===== config.mk =====
export PLATFORM = asap7
export DESIGN_NAME = core_alu_arbiter_flat
export DESIGN_NICKNAME = d
export VERILOG_FILES = /design/src/rtl/core_alu_arbiter_if.sv /design/src/rtl/core_alu_arbiter.sv /design/src/flat_wrapper.sv
export SDC_FILE = /design/constraint.sdc
export NUM_CORES = 1
export LEC_CHECK = 0
export BUFFER_PORTS_ARGS = -buffer_cell BUFx2_ASAP7_75t_R
export CORE_ASPECT_RATIO = 0.8
export CORE_MARGIN = 2
export CORE_UTILIZATION = 40
export CORNER = BC
export DETAILED_ROUTE_END_ITERATION = 12
export GPL_TIMING_DRIVEN = 0
export HOLD_SLACK_MARGIN = 6.0
export PLACE_DENSITY = 0.88
export SETUP_SLACK_MARGIN = 10.0
export SLEW_MARGIN = 40
export SYNTH_ARGS = -nofsm -noshare
export SYNTH_HDL_FRONTEND = slang
export SYNTH_SLANG_ARGS = --single-unit

===== constraint.sdc =====
# times in ps, capacitances in fF
create_clock -name i_clk -period 340 [get_ports i_clk]
set_input_delay 51 -clock i_clk [delete_from_list [all_inputs] [get_ports i_clk]]
set_output_delay 51 -clock i_clk [all_outputs]
set_load 1 [all_outputs]

===== src/rtl/core_alu_arbiter_if.sv =====
// Bundles the two requester channels, the core_alu side-band and the response slot
// shared between the arbiter and its surrounding pipeline logic.
interface core_alu_arbiter_if #(
  parameter int DATA_W = 32,
  parameter int OP_W   = 10
);
  logic              req0_valid;
  logic              req0_ready;
  logic [OP_W-1:0]   req0_op;
  logic [DATA_W-1:0] req0_a;
  logic [DATA_W-1:0] req0_b;

  logic              req1_valid;
  logic              req1_ready;
  logic [OP_W-1:0]   req1_op;
  logic [DATA_W-1:0] req1_a;
  logic [DATA_W-1:0] req1_b;

  logic [OP_W-1:0]   alu_op;
  logic [DATA_W-1:0] alu_a;
  logic [DATA_W-1:0] alu_b;
  logic [DATA_W-1:0] alu_res;

  logic              rsp_valid;
  logic              rsp_ready;
  logic              rsp_id;
  logic [DATA_W-1:0] rsp_data;

  // Arbiter view
  modport slave (
    input  req0_valid, req0_op, req0_a, req0_b,
    input  req1_valid, req1_op, req1_a, req1_b,
    input  alu_res, rsp_ready,
    output req0_ready, req1_ready,
    output alu_op, alu_a, alu_b,
    output rsp_valid, rsp_id, rsp_data
  );

  // Requester / ALU / consumer view
  modport master (
    output req0_valid, req0_op, req0_a, req0_b,
    output req1_valid, req1_op, req1_a, req1_b,
    output alu_res, rsp_ready,
    input  req0_ready, req1_ready,
    input  alu_op, alu_a, alu_b,
    input  rsp_valid, rsp_id, rsp_data
  );
endinterface


===== src/rtl/core_alu_arbiter.sv =====
// Round-robin sharing of one combinational core_alu between two requesters, with the
// result captured into a single-entry response slot tagged by requester ID.
module core_alu_arbiter #(
  parameter int DATA_W = 32,
  parameter int OP_W   = 10
) (
  input logic i_clk,
  input logic i_rst_n,
  core_alu_arbiter_if.slave bus
);

  typedef enum logic {EMPTY = 1'b0, FULL = 1'b1} state_t;

  state_t            r_state;
  logic              r_rspId;
  logic [DATA_W-1:0] r_rspData;
  logic              r_lastGnt;

  logic              w_slotFree;
  logic              w_gnt0;
  logic              w_gnt1;
  logic              w_grant;

  // On a tie the port that did not win last time is served; reset holds both READYs low.
  assign w_slotFree = (r_state == EMPTY) | bus.rsp_ready;
  assign w_gnt0     = i_rst_n & w_slotFree & bus.req0_valid & (~bus.req1_valid | r_lastGnt);
  assign w_gnt1     = i_rst_n & w_slotFree & bus.req1_valid & (~bus.req0_valid | ~r_lastGnt);
  assign w_grant    = w_gnt0 | w_gnt1;

  assign bus.req0_ready = w_gnt0;
  assign bus.req1_ready = w_gnt1;

  assign bus.alu_op = w_gnt0 ? bus.req0_op : (w_gnt1 ? bus.req1_op : '0);
  assign bus.alu_a  = w_gnt0 ? bus.req0_a  : (w_gnt1 ? bus.req1_a  : '0);
  assign bus.alu_b  = w_gnt0 ? bus.req0_b  : (w_gnt1 ? bus.req1_b  : '0);

  assign bus.rsp_valid = (r_state == FULL);
  assign bus.rsp_id    = r_rspId;
  assign bus.rsp_data  = r_rspData;

  always_ff @(posedge i_clk or negedge i_rst_n) begin
    if (!i_rst_n) begin
      r_state   <= EMPTY;
      r_rspId   <= 1'b0;
      r_rspData <= '0;
      r_lastGnt <= 1'b1;
    end else begin
      if (w_grant) begin
        r_rspData <= bus.alu_res;
        r_rspId   <= w_gnt1;
        r_lastGnt <= w_gnt1;
      end
      case (r_state)
        EMPTY:   if (w_grant) r_state <= FULL;
        FULL:    if (!w_grant && bus.rsp_ready) r_state <= EMPTY;
        default: r_state <= EMPTY;
      endcase
    end
  end

endmodule


===== src/flat_wrapper.sv =====
// flat-port wrapper written by rule: the top's interface ports become plain ports
module core_alu_arbiter_flat 
#(
  parameter int DATA_W = 32,
  parameter int OP_W   = 10
)
  (i_clk, i_rst_n, bus_req0_valid, bus_req0_op, bus_req0_a, bus_req0_b, bus_req1_valid, bus_req1_op, bus_req1_a, bus_req1_b, bus_alu_res, bus_rsp_ready, bus_req0_ready, bus_req1_ready, bus_alu_op, bus_alu_a, bus_alu_b, bus_rsp_valid, bus_rsp_id, bus_rsp_data);
  core_alu_arbiter_if #(.DATA_W(DATA_W), .OP_W(OP_W)) bus_i ();
  input logic i_clk;
  input logic i_rst_n;
  input wire logic [$bits(bus_i.req0_valid)-1:0] bus_req0_valid;
  input wire logic [$bits(bus_i.req0_op)-1:0] bus_req0_op;
  input wire logic [$bits(bus_i.req0_a)-1:0] bus_req0_a;
  input wire logic [$bits(bus_i.req0_b)-1:0] bus_req0_b;
  input wire logic [$bits(bus_i.req1_valid)-1:0] bus_req1_valid;
  input wire logic [$bits(bus_i.req1_op)-1:0] bus_req1_op;
  input wire logic [$bits(bus_i.req1_a)-1:0] bus_req1_a;
  input wire logic [$bits(bus_i.req1_b)-1:0] bus_req1_b;
  input wire logic [$bits(bus_i.alu_res)-1:0] bus_alu_res;
  input wire logic [$bits(bus_i.rsp_ready)-1:0] bus_rsp_ready;
  output wire logic [$bits(bus_i.req0_ready)-1:0] bus_req0_ready;
  output wire logic [$bits(bus_i.req1_ready)-1:0] bus_req1_ready;
  output wire logic [$bits(bus_i.alu_op)-1:0] bus_alu_op;
  output wire logic [$bits(bus_i.alu_a)-1:0] bus_alu_a;
  output wire logic [$bits(bus_i.alu_b)-1:0] bus_alu_b;
  output wire logic [$bits(bus_i.rsp_valid)-1:0] bus_rsp_valid;
  output wire logic [$bits(bus_i.rsp_id)-1:0] bus_rsp_id;
  output wire logic [$bits(bus_i.rsp_data)-1:0] bus_rsp_data;
  assign bus_i.req0_valid = bus_req0_valid;
  assign bus_i.req0_op = bus_req0_op;
  assign bus_i.req0_a = bus_req0_a;
  assign bus_i.req0_b = bus_req0_b;
  assign bus_i.req1_valid = bus_req1_valid;
  assign bus_i.req1_op = bus_req1_op;
  assign bus_i.req1_a = bus_req1_a;
  assign bus_i.req1_b = bus_req1_b;
  assign bus_i.alu_res = bus_alu_res;
  assign bus_i.rsp_ready = bus_rsp_ready;
  assign bus_req0_ready = bus_i.req0_ready;
  assign bus_req1_ready = bus_i.req1_ready;
  assign bus_alu_op = bus_i.alu_op;
  assign bus_alu_a = bus_i.alu_a;
  assign bus_alu_b = bus_i.alu_b;
  assign bus_rsp_valid = bus_i.rsp_valid;
  assign bus_rsp_id = bus_i.rsp_id;
  assign bus_rsp_data = bus_i.rsp_data;
  core_alu_arbiter #(.DATA_W(DATA_W), .OP_W(OP_W)) u_core (.i_clk(i_clk), .i_rst_n(i_rst_n), .bus(bus_i));
endmodule

-- After elaboration in Yosys (flattened, before gate mapping)
Index checks and enable logic that the tools add are counted.
- ROM bits: 0
- memories kept: 0
- RAM bits: 0
- register bits after elaboration: 35
- latch bits: 0
- reduce and logical (&&, ||, !) cells: 2
- shift operators: 0
- divide/modulo/power cells: 0
- order comparisons: 0
- $mul: 0
- mux-type cells: 9
- add/subtract/negate cells: 0
- bitwise logic cells: 13
- equal/unequal tests: 0
- operators by type and width (cell ; count):
    two-way mux 32 bit ; 4
    two-way mux 10 bit ; 2
    bitwise AND 1 bit ; 5
    NOT 1 bit ; 4
    bitwise OR 1 bit ; 4
    two-way mux 1 bit ; 2
    one-hot mux 1 bit (2 select lines) ; 1
    logical AND 1 bit ; 1
    logical NOT 1 bit ; 1

-- Depth between registers and ports, before layout
Gate-level depths: netlist of the first run.
- word-level depth: 10
- gate-level depth with buffers: 6

-- Least setup slack after synthesis of the first run
No wires, ideal clock.
- kind: input port to output port
- from: input port bus_rsp_ready
- to: output port bus_alu_a[10]
- setup slack: 137.5 ps
- stages on the path: 5
- data arrival time: 151.5 ps
- required time: 289.0 ps
- buffers on the path: 2
- path through: OA21x2 > OA211x2 > BUFx6f > BUFx6f > AO22x2
- longest elaborated chain between the ends: 6
- elaborated cells between the ends (all ways): 8
- classes of those cells: mux (2); bitwise (6)
- ends and longest elaborated chain (element ; line ; RTL):
    start: declaration ; flat_wrapper.sv:20 ; input wire logic [$bits(bus_i.rsp_ready)-1:0] bus_rsp_ready;
    bitwise OR 1 bit (*) ; core_alu_arbiter.sv:25 ; assign w_slotFree = (r_state == EMPTY) | bus.rsp_ready;
    bitwise AND 1 bit (*) ; core_alu_arbiter.sv:26, core_alu_arbiter.sv:27 ;
    bitwise AND 1 bit (2 in series) ; core_alu_arbiter.sv:27 ; assign w_gnt1 = i_rst_n & w_slotFree & bus.req1_valid & (~bus.req0_valid | ~r_lastGnt);
    two-way mux 32 bit ; core_alu_arbiter.sv:34 ; assign bus.alu_a = w_gnt0 ? bus.req0_a : (w_gnt1 ? bus.req1_a : '0);
    two-way mux 32 bit (*) ; core_alu_arbiter.sv:34 ;
    end: declaration ; flat_wrapper.sv:24 ; output wire logic [$bits(bus_i.alu_a)-1:0] bus_alu_a;
Mark *: on every way between the ends. The rest lies on a longest branch, timed or not.

-- Final worst setup path of the first run
- from: input port i_rst_n
- to: output port bus_alu_a[21]
- longest elaborated chain between the ends: 5
- elaborated cells between the ends (all ways): 7
- classes of those cells: mux (2); bitwise (5)
- ends and longest elaborated chain (element ; line ; RTL):
    start: declaration ; flat_wrapper.sv:10 ; input logic i_rst_n;
    bitwise AND 1 bit (*) ; core_alu_arbiter.sv:26, core_alu_arbiter.sv:27 ;
    bitwise AND 1 bit (2 in series) ; core_alu_arbiter.sv:27 ;
    two-way mux 32 bit ; core_alu_arbiter.sv:34 ;
    two-way mux 32 bit (*) ; core_alu_arbiter.sv:34 ;
Marks and branches as above.

==> reports/metrics.csv, run 1 <==
metric;value;unit
cp_num_cells;8;
die_area;175;sq um
dp.cells;630;
path_delay_family;buffers and inverters;
rsz0062_at_grt;no;
via_per_inst;6.51;
use_m3;20.2;%
die_h;12.2;microns
clk_path_buf_depth;2;
grt_max_degree;38;
cts_setup_buffers;0;
max-vdd-ir-drop;2.55;mV
p_int;361;uW
seqPwrFrac;34.1;%
holdBufCountCts;0;
grt_pass1_wl;2530;microns
dr.pass1.iters;2;
reg2reg_from;u_core.bus.rsp_valid$_DFF_PN0_;
root_buffer;BUFx2;
crit_type;in -> out;
synthCells;244;
path_buf_inv;5;
cpMostUsedCell;BUFx2;
switchingPower;178;uW
totalWireLength;1790;microns
use_m2;20.8;%
setup-tns-final;0;ps
syn_area_per_cell;0.139;sq um
swShare;33.0;%
maxSlewViolCount;0;
r2r-end;u_core.bus.rsp_data[24]$_DFFE_PN0P_;
final_cells;638;
drtIter0Drc;75;
tightest_slew;123;ps
layout_min_cycle_time;298;ps
yosysWarnings;1;
cp-startpoint;i_rst_n;
nNetsFinal;764;
clock_latency;38;ps
arrival;247;ps
synth-seq-cells;35;
skew;3.49;ps
cts_tree;done;
synthXorXnorAreaFrac;0;%
place_ws;43.5;ps
synth_area;33.9;sq um
critPathLaunchType;input pin;
synth_compound_area_share;40.3;%
cp_max_fo;37;
dp_hpwl;1630;microns
clock-sinks;35;
clkTransAtPathRegs;26;ps
diodes;0;
power.density;9090;nW/um^2
hold_viol_final;0;
start_util;42.4;%
drive_above_1_share;62.1;%
cts_buffers;5;
synth_cell_types;16;
status;complete, no violations;
cap_viol_max_count;0;
routedWlPerCell;2.81;microns
utilization;74.3;%
p_comb_share;45.8;%
ctsResizeCount;0;
endpoint;bus_alu_a[21];
r2r_cells;5;
critPathCaptureType;primary output;
critical-path-slowest-cell;BUFx2;
overflow;0;
layout_setup_ws;42.4;ps
layout_common_cells;310 x BUFx2, 44 x AO22x1, 38 x INVx1, 35 x DFFASRHQNx1, 35 x TIEHIx1;
nFillCells;431;
relSlewSlack;61.7;%
slowest_delay;45;ps
syn2layout_area_growth;75.1;%
mostFrequentLayoutCell;BUFx2;
ios;295;
gp_congestion;0.595;
yosys.area_share.adder;0;%
multi_input_area;16.7;sq um
setup_viol;0;
regArea;13.3;sq um
track_usage;11.9;%
postRouteAntennaNets;0;
cts_max_level;2;
num_vias;4153;
grt_pass1_vias;3901;
busiest_layer;M2;
die_w;14.3;microns
crit_chain;BUFx2, OA21x2, NAND3x1, INVx2, BUFx6f, BUFx2, AO22x2, BUFx2;
synth_comb_area_leader;compound AO/OA/AOI/OAI gates;
hold_path_class;in -> reg;
ff2ff_setup_slack;175;ps
drc;0;
pwr-share-clk;20.0;%
fp.coreArea;79.9;sq um
critPathRequiredTime;289;ps
power.leakage;29.5;nW
synthSimpleGateAreaFrac;8.99;%
rows;29;
fmax;3360;MHz
seq_area_frac_synth;39.1;%
timing.final.crit_share;87.5;%
grtUsagem4;10.0;%
port_buffers;294;
[final cells by class]
cell class / count / area share, %
Clock inverter: 1 / 0.123
Sequential cell: 35 / 22.4
Tap cell: 58 / 2.85
Tie cell: 35 / 2.58
Buffer: 23 / 3.61
Clock buffer: 7 / 1.30
Multi-Input combinational cell: 146 / 28.2
Timing Repair Buffer: 294 / 36.1
Inverter: 39 / 2.90
[state kept, by name (all words and copies together), names as in the netlist]
name,count
u_core.bus.rsp_valid,1
u_core.bus.rsp_data,32
u_core.r_lastGnt,1
u_core.bus.rsp_id,1
[power by group through the flow]
stage / Clock (mW) / Sequential (mW) / Combinational [mW]
finish: 0.108 / 0.184 / 0.247
floorplan: 0 / 0.185 / 0.121
global route: 0.112 / 0.186 / 0.260
detailed placement: 0 / 0.187 / 0.249
CTS: 0.108 / 0.184 / 0.249
global placement: 0 / 0.187 / 0.246
[cell families after synthesis]
kind of cell | Yosys count
flip-flops | 35
AO/OA/AOI/OAI | 112
buffers and inverters | 62
other | 1
AND/OR/NAND/NOR | 34
[synth_stat cells]
master        n  area share (%)
NOR2x1       31             8.0
BUFx6f        5             2.2
OA221x2       1            0.69
BUFx3         7             1.8
INVx1        38             4.9
OA21x2        2            0.60
AO22x2       30              13
TIEHIx1       1            0.13
AO22x1       44              17
NAND2x1       2            0.52
INVx2         1            0.17
OA211x2       1            0.34
NAND3x1       1            0.47
DFFASRHQNx1  35              39
AO21x1       34             8.8
BUFx2        11             2.4
[stage by stage]
stage / total power [mW] / area, sq um / hold WS, ps
3_3_place_gp: 0.433 / 58.5 / 48.2
4_1_cts: 0.542 / 59.4 / 21.7
5_1_grt: 0.558 / 59.4 / 20.3
2_1_floorplan: 0.306 / 35.4 / 25.2
3_5_place_dp: 0.436 / 58.5 / 48.0
6_report: 0.539 / 59.4 / 21.6
[worst reg2reg max path, delay by kind of cell, from the launching register on]
family / cells / stage delay, ps
flip-flops: 1 / 50
buffers and inverters: 2 / 49
AND/OR/NAND/NOR: 1 / 11
AO/OA/AOI/OAI: 2 / 42
[routing by layer]
metal,up-vias,wire length [microns]
M7,-,0
M6,0,0
M5,6,230
M4,188,339
M3,441,695
M2,2025,528
M1,1493,-
[worst min path at each step]
stage / startpoint / endpoint / slack (ps) / cells past startpoint
6_report: bus_alu_res[14] / u_core.bus.rsp_data[14]$_DFFE_PN0P_ / 22 / 2
5_1_grt: bus_alu_res[14] / u_core.bus.rsp_data[14]$_DFFE_PN0P_ / 20 / 2
4_1_cts: bus_alu_res[28] / u_core.bus.rsp_data[28]$_DFFE_PN0P_ / 22 / 2
3_5_place_dp: u_core.bus.rsp_id$_DFFE_PN0P_ / u_core.bus.rsp_id$_DFFE_PN0P_ / 48 / 2
3_3_place_gp: u_core.bus.rsp_id$_DFFE_PN0P_ / u_core.bus.rsp_id$_DFFE_PN0P_ / 48 / 2
2_1_floorplan: i_rst_n / u_core.r_lastGnt$_DFFE_PN1P_ / 25 / 0
Power figures use the tool's default switching activity.
==> inputs of run 2 (changes only) <==
- REMOVE_ABC_BUFFERS: default -> 1
==> run 2 against run 1 <==
  * Die area is the same
  * Maximum frequency down 7.1%
  * Largest power group unchanged
  * Critical path type unchanged
  * Worst hold slack got worse by 1.8 ps
==> reports/metrics.csv, run 2 (synthesis gave the netlist of run 1 again) <==
metric;value;unit
die_area;175;sq um
hold_path_class;in -> reg;
drtIter0Drc;125;
die_w;14.3;microns
layout_min_cycle_time;320;ps
maxSlewViolCount;0;
power.leakage;28.3;nW
dp.cells;610;
diodes;0;
critPathCaptureType;primary output;
cts_max_level;2;
skew;2.85;ps
grt_pass1_vias;3887;
path_delay_family;buffers and inverters;
final_cells;619;
die_h;12.2;microns
rsz0062_at_grt;no;
rows;29;
postRouteAntennaNets;0;
p_comb_share;45.7;%
p_int;351;uW
path_buf_inv;3;
port_buffers;294;
grt_pass1_wl;2600;microns
drive_above_1_share;60.8;%
start_util;42.4;%
pwr-share-clk;19.5;%
routedWlPerCell;2.99;microns
dr.pass1.iters;4;
cts_setup_buffers;0;
track_usage;12.3;%
clkTransAtPathRegs;28;ps
drc;0;
root_buffer;BUFx2;
cts_tree;done;
seqPwrFrac;34.8;%
relSlewSlack;59.8;%
nNetsFinal;745;
ctsResizeCount;1;
cap_viol_max_count;0;
dp_hpwl;1630;microns
timing.final.crit_share;94.2;%
tightest_slew;129;ps
clk_path_buf_depth;2;
layout_common_cells;299 x BUFx2, 44 x AO22x1, 38 x INVx1, 35 x DFFASRHQNx1, 35 x TIEHIx1;
fmax;3120;MHz
clock-sinks;35;
crit_chain;BUFx2, OA21x2, NAND3x1, INVx3, AO22x2, BUFx2;
cpMostUsedCell;BUFx2;
cts_buffers;5;
setup_viol;0;
status;complete, no violations;
stdcell_area;58.0;sq um
critical-path-slowest-cell;BUFx2;
critPathLaunchType;input pin;
hold_viol_final;0;
cp_max_fo;75;
via_per_inst;6.63;
fp.coreArea;79.9;sq um
power.density;9130;nW/um^2
nFillCells;455;
critPathRequiredTime;289;ps
largest_reg_flops;32;
crit_type;in -> out;
syn2layout_area_growth;71.0;%
max-vdd-ir-drop;2.80;mV
num_vias;4104;
arrival;269;ps
swShare;33.7;%
slowest_delay;42;ps
clock_latency;38;ps
gp_congestion;0.625;
setup-tns-final;0;ps
placed_cell_area;57.0;sq um
mostFrequentLayoutCell;BUFx2;
switchingPower;178;uW
overflow;0;
grt_max_degree;76;
holdBufCountCts;0;
ios;295;
totalWireLength;1850;microns
[run 2: cell types whose count changed in the layout (fill, tap and decap cells not counted), sizes merged]
cell and change:
BUF -20, OA211 +1
[run 2: routing by layer]
| metal | wire length (microns) | global-route usage [%] |
|---|---|---|
| M6 | 0 | 0 |
| M4 | 374 | 12.5 |
| M3 | 677 | 19.6 |
| M5 | 319 | 11.7 |
| M2 | 479 | 18.5 |
| M7 | 0 | 0 |
[run 2: power by group through the flow]
stage / clock (mW) / sequential, mW / combinational (mW)
detailed placement: 0 / 0.187 / 0.244
global placement: 0 / 0.187 / 0.237
finish: 0.103 / 0.184 / 0.242
CTS: 0.103 / 0.184 / 0.244
global route: 0.108 / 0.186 / 0.254
floorplan: 0 / 0.185 / 0.112
[run 2: area by class of cell]
| type | count | area (sq um) | share of cell area (%) |
|---|---|---|---|
| timing repair buffer | 297 | 22.1 | 38.1 |
| clock inverter | 1 | 0.0875 | 0.151 |
| inverter | 39 | 1.74 | 2.99 |
| sequential | 35 | 13.3 | 22.9 |
| multi-input combinational | 147 | 16.8 | 29.0 |
| clock buffer | 7 | 0.714 | 1.23 |
| tie | 35 | 1.53 | 2.64 |
| tap | 58 | 1.69 | 2.92 |
[run 2: path summary, 6_finish.rpt]
check,from,to,slack (ps),cells past startpoint
hold / removal,bus_alu_res[22],u_core.bus.rsp_data[22]$_DFFE_PN0P_,20,2
setup / recovery,i_rst_n,bus_alu_a[20],20,6
min in group asynchronous,i_rst_n,u_core.bus.rsp_data[27]$_DFFE_PN0P_,24,1
setup reg to reg,u_core.bus.rsp_valid$_DFF_PN0_,u_core.bus.rsp_data[11]$_DFFE_PN0P_,152,5
hold reg to reg,u_core.bus.rsp_id$_DFFE_PN0P_,u_core.bus.rsp_id$_DFFE_PN0P_,49,2
max in group asynchronous,i_rst_n,u_core.r_lastGnt$_DFFE_PN1P_,256,1
[run 2: metrics by stage]
stage / power [mW] / utilization, % / hold slack, ps / setup WS [ps]
2_1_floorplan: 0.297 / - / 25.2 / 110
3_3_place_gp: 0.424 / 70.5 / 48.3 / 8.08
3_5_place_dp: 0.431 / 71.4 / 48.9 / 7.10
4_1_cts: 0.531 / 72.5 / 20.7 / 28.2
5_1_grt: 0.549 / 72.5 / 18.5 / 12.4
6_report: 0.529 / 72.5 / 19.8 / 19.7
==> inputs of run 3 (changes only) <==
- CTS_BUF_LIST: default -> BUFx4_ASAP7_75t_R BUFx8_ASAP7_75t_R
==> run 3 against run 2 <==
  * Critical path type unchanged
  * Sequential power about the same
  * Register-to-register slack improved by 2 ps
  * Wire length about the same
  * Largest cell class unchanged
  * Critical endpoint is now bus_alu_op[4]
==> reports/metrics.csv, run 3 (synthesis gave the netlist of run 1 again) <==
metric;value;unit
hold_viol_final;0;
fp.coreArea;79.9;sq um
rows;29;
critPathCaptureType;primary output;
mostFrequentLayoutCell;BUFx2;
path_delay_family;buffers and inverters;
power.density;9380;nW/um^2
wl_m4;376;microns
clkTransAtPathRegs;19;ps
max-vdd-ir-drop;3.64;mV
clock_latency;40;ps
track_usage;12.3;%
reg2reg_from;u_core.bus.rsp_valid$_DFF_PN0_;
fmax;3100;MHz
cts_buffers;5;
cp_max_fo;75;
wl_m2;478;microns
fin_hold_ws;19.0;ps
start_util;42.4;%
slowest_delay;42;ps
relSlewSlack;59.3;%
tightest_slew;130;ps
maxSlewViolCount;0;
gp_congestion;0.625;
skew;1.62;ps
cts_tree;done;
cp-startpoint;i_rst_n;
num_vias;4090;
layout_common_cells;294 x BUFx2, 44 x AO22x1, 38 x INVx1, 35 x DFFASRHQNx1, 35 x TIEHIx1;
dp_hpwl;1630;microns
die_w;14.3;microns
arrival;272;ps
power.leakage;28.5;nW
totalWireLength;1850;microns
diodes;0;
root_buffer;BUFx4;
critPathRequiredTime;289;ps
cts_setup_buffers;0;
syn2layout_area_growth;71.4;%
crit_type;in -> out;
drtIter0Drc;112;
timing.final.crit_share;94.9;%
rsz0062_at_grt;no;
drc;0;
wl_m3;673;microns
postRouteAntennaNets;0;
layout_min_cycle_time;323;ps
critical-path-slowest-cell;BUFx2;
crit_chain;BUFx2, OA21x2, NAND3x1, INVx3, AO22x1, BUFx2;
cap_viol_max_count;0;
ios;295;
path_buf_inv;3;
setup_viol;0;
hold_start;bus_alu_res[30];
hold_path_class;in -> reg;
cts_max_level;2;
dr.pass1.iters;3;
nNetsFinal;745;
ctsResizeCount;1;
clock-sinks;35;
drive_above_1_share;60.8;%
critPathLaunchType;input pin;
largest_reg_flops;32;
port_buffers;294;
routedWlPerCell;2.99;microns
setup-tns-final;0;ps
ff2ff_setup_slack;154;ps
cpMostUsedCell;BUFx2;
grt_max_degree;76;
die_area;175;sq um
die_h;12.2;microns
overflow;0;
grt_pass1_vias;3885;
status;complete, no violations;
holdBufCountCts;0;
via_per_inst;6.61;
grt_pass1_wl;2600;microns
clk_path_buf_depth;2;
==> run 3: final timing paths <==
| path | endpoint | cells after the start |
|---|---|---|
| setup / recovery | bus_alu_op[4] | 6 |
| hold / removal | u_core.bus.rsp_data[30]$_DFFE_PN0P_ | 2 |
| setup reg to reg | u_core.bus.rsp_data[21]$_DFFE_PN0P_ | 5 |
| hold reg to reg | u_core.bus.rsp_data[7]$_DFFE_PN0P_ | 2 |
| max in group asynchronous | u_core.r_lastGnt$_DFFE_PN1P_ | 1 |
| min in group asynchronous | u_core.bus.rsp_data[27]$_DFFE_PN0P_ | 1 |
==> run 3: per-stage QoR <==
stage	utilization (%)	area [sq um]	cells	worst slack, ps	total power [mW]
2_1_floorplan	-	33.2	255	110	0.297
3_3_place_gp	70.5	56.4	607	8.08	0.424
3_5_place_dp	71.4	57.0	610	7.10	0.431
4_1_cts	72.7	58.1	619	28.2	0.547
5_1_grt	72.7	58.1	619	12.4	0.564
6_report	72.7	58.1	619	17.3	0.545
==> run 3: per-layer routing <==
metal | track usage, % | vias up | share of wire (%)
M1 | - | 1458 | -
M2 | 18.5 | 1962 | 26
M3 | 19.5 | 458 | 36
M4 | 12.5 | 212 | 20
M5 | 11.7 | 0 | 17
M6 | 0 | 0 | 0
M7 | 0 | - | 0
==> run 3: final cells by class <==
type / instances / area [sq um]
inverter: 39 / 1.74
fill: 452 / 21.8
clock inverter: 1 / 0.0875
tie: 35 / 1.53
multi-input combinational: 147 / 16.8
tap: 58 / 1.69
timing repair buffer: 297 / 22.1
sequential: 35 / 13.3
clock buffer: 7 / 0.860
==> run 3: power breakdown <==
group / leakage [nW] / switching (mW) / internal (mW)
clock network: 0.750 / 0.0549 / 0.0633
registers: 4.05 / 0.0210 / 0.164
logic: 23.7 / 0.102 / 0.140
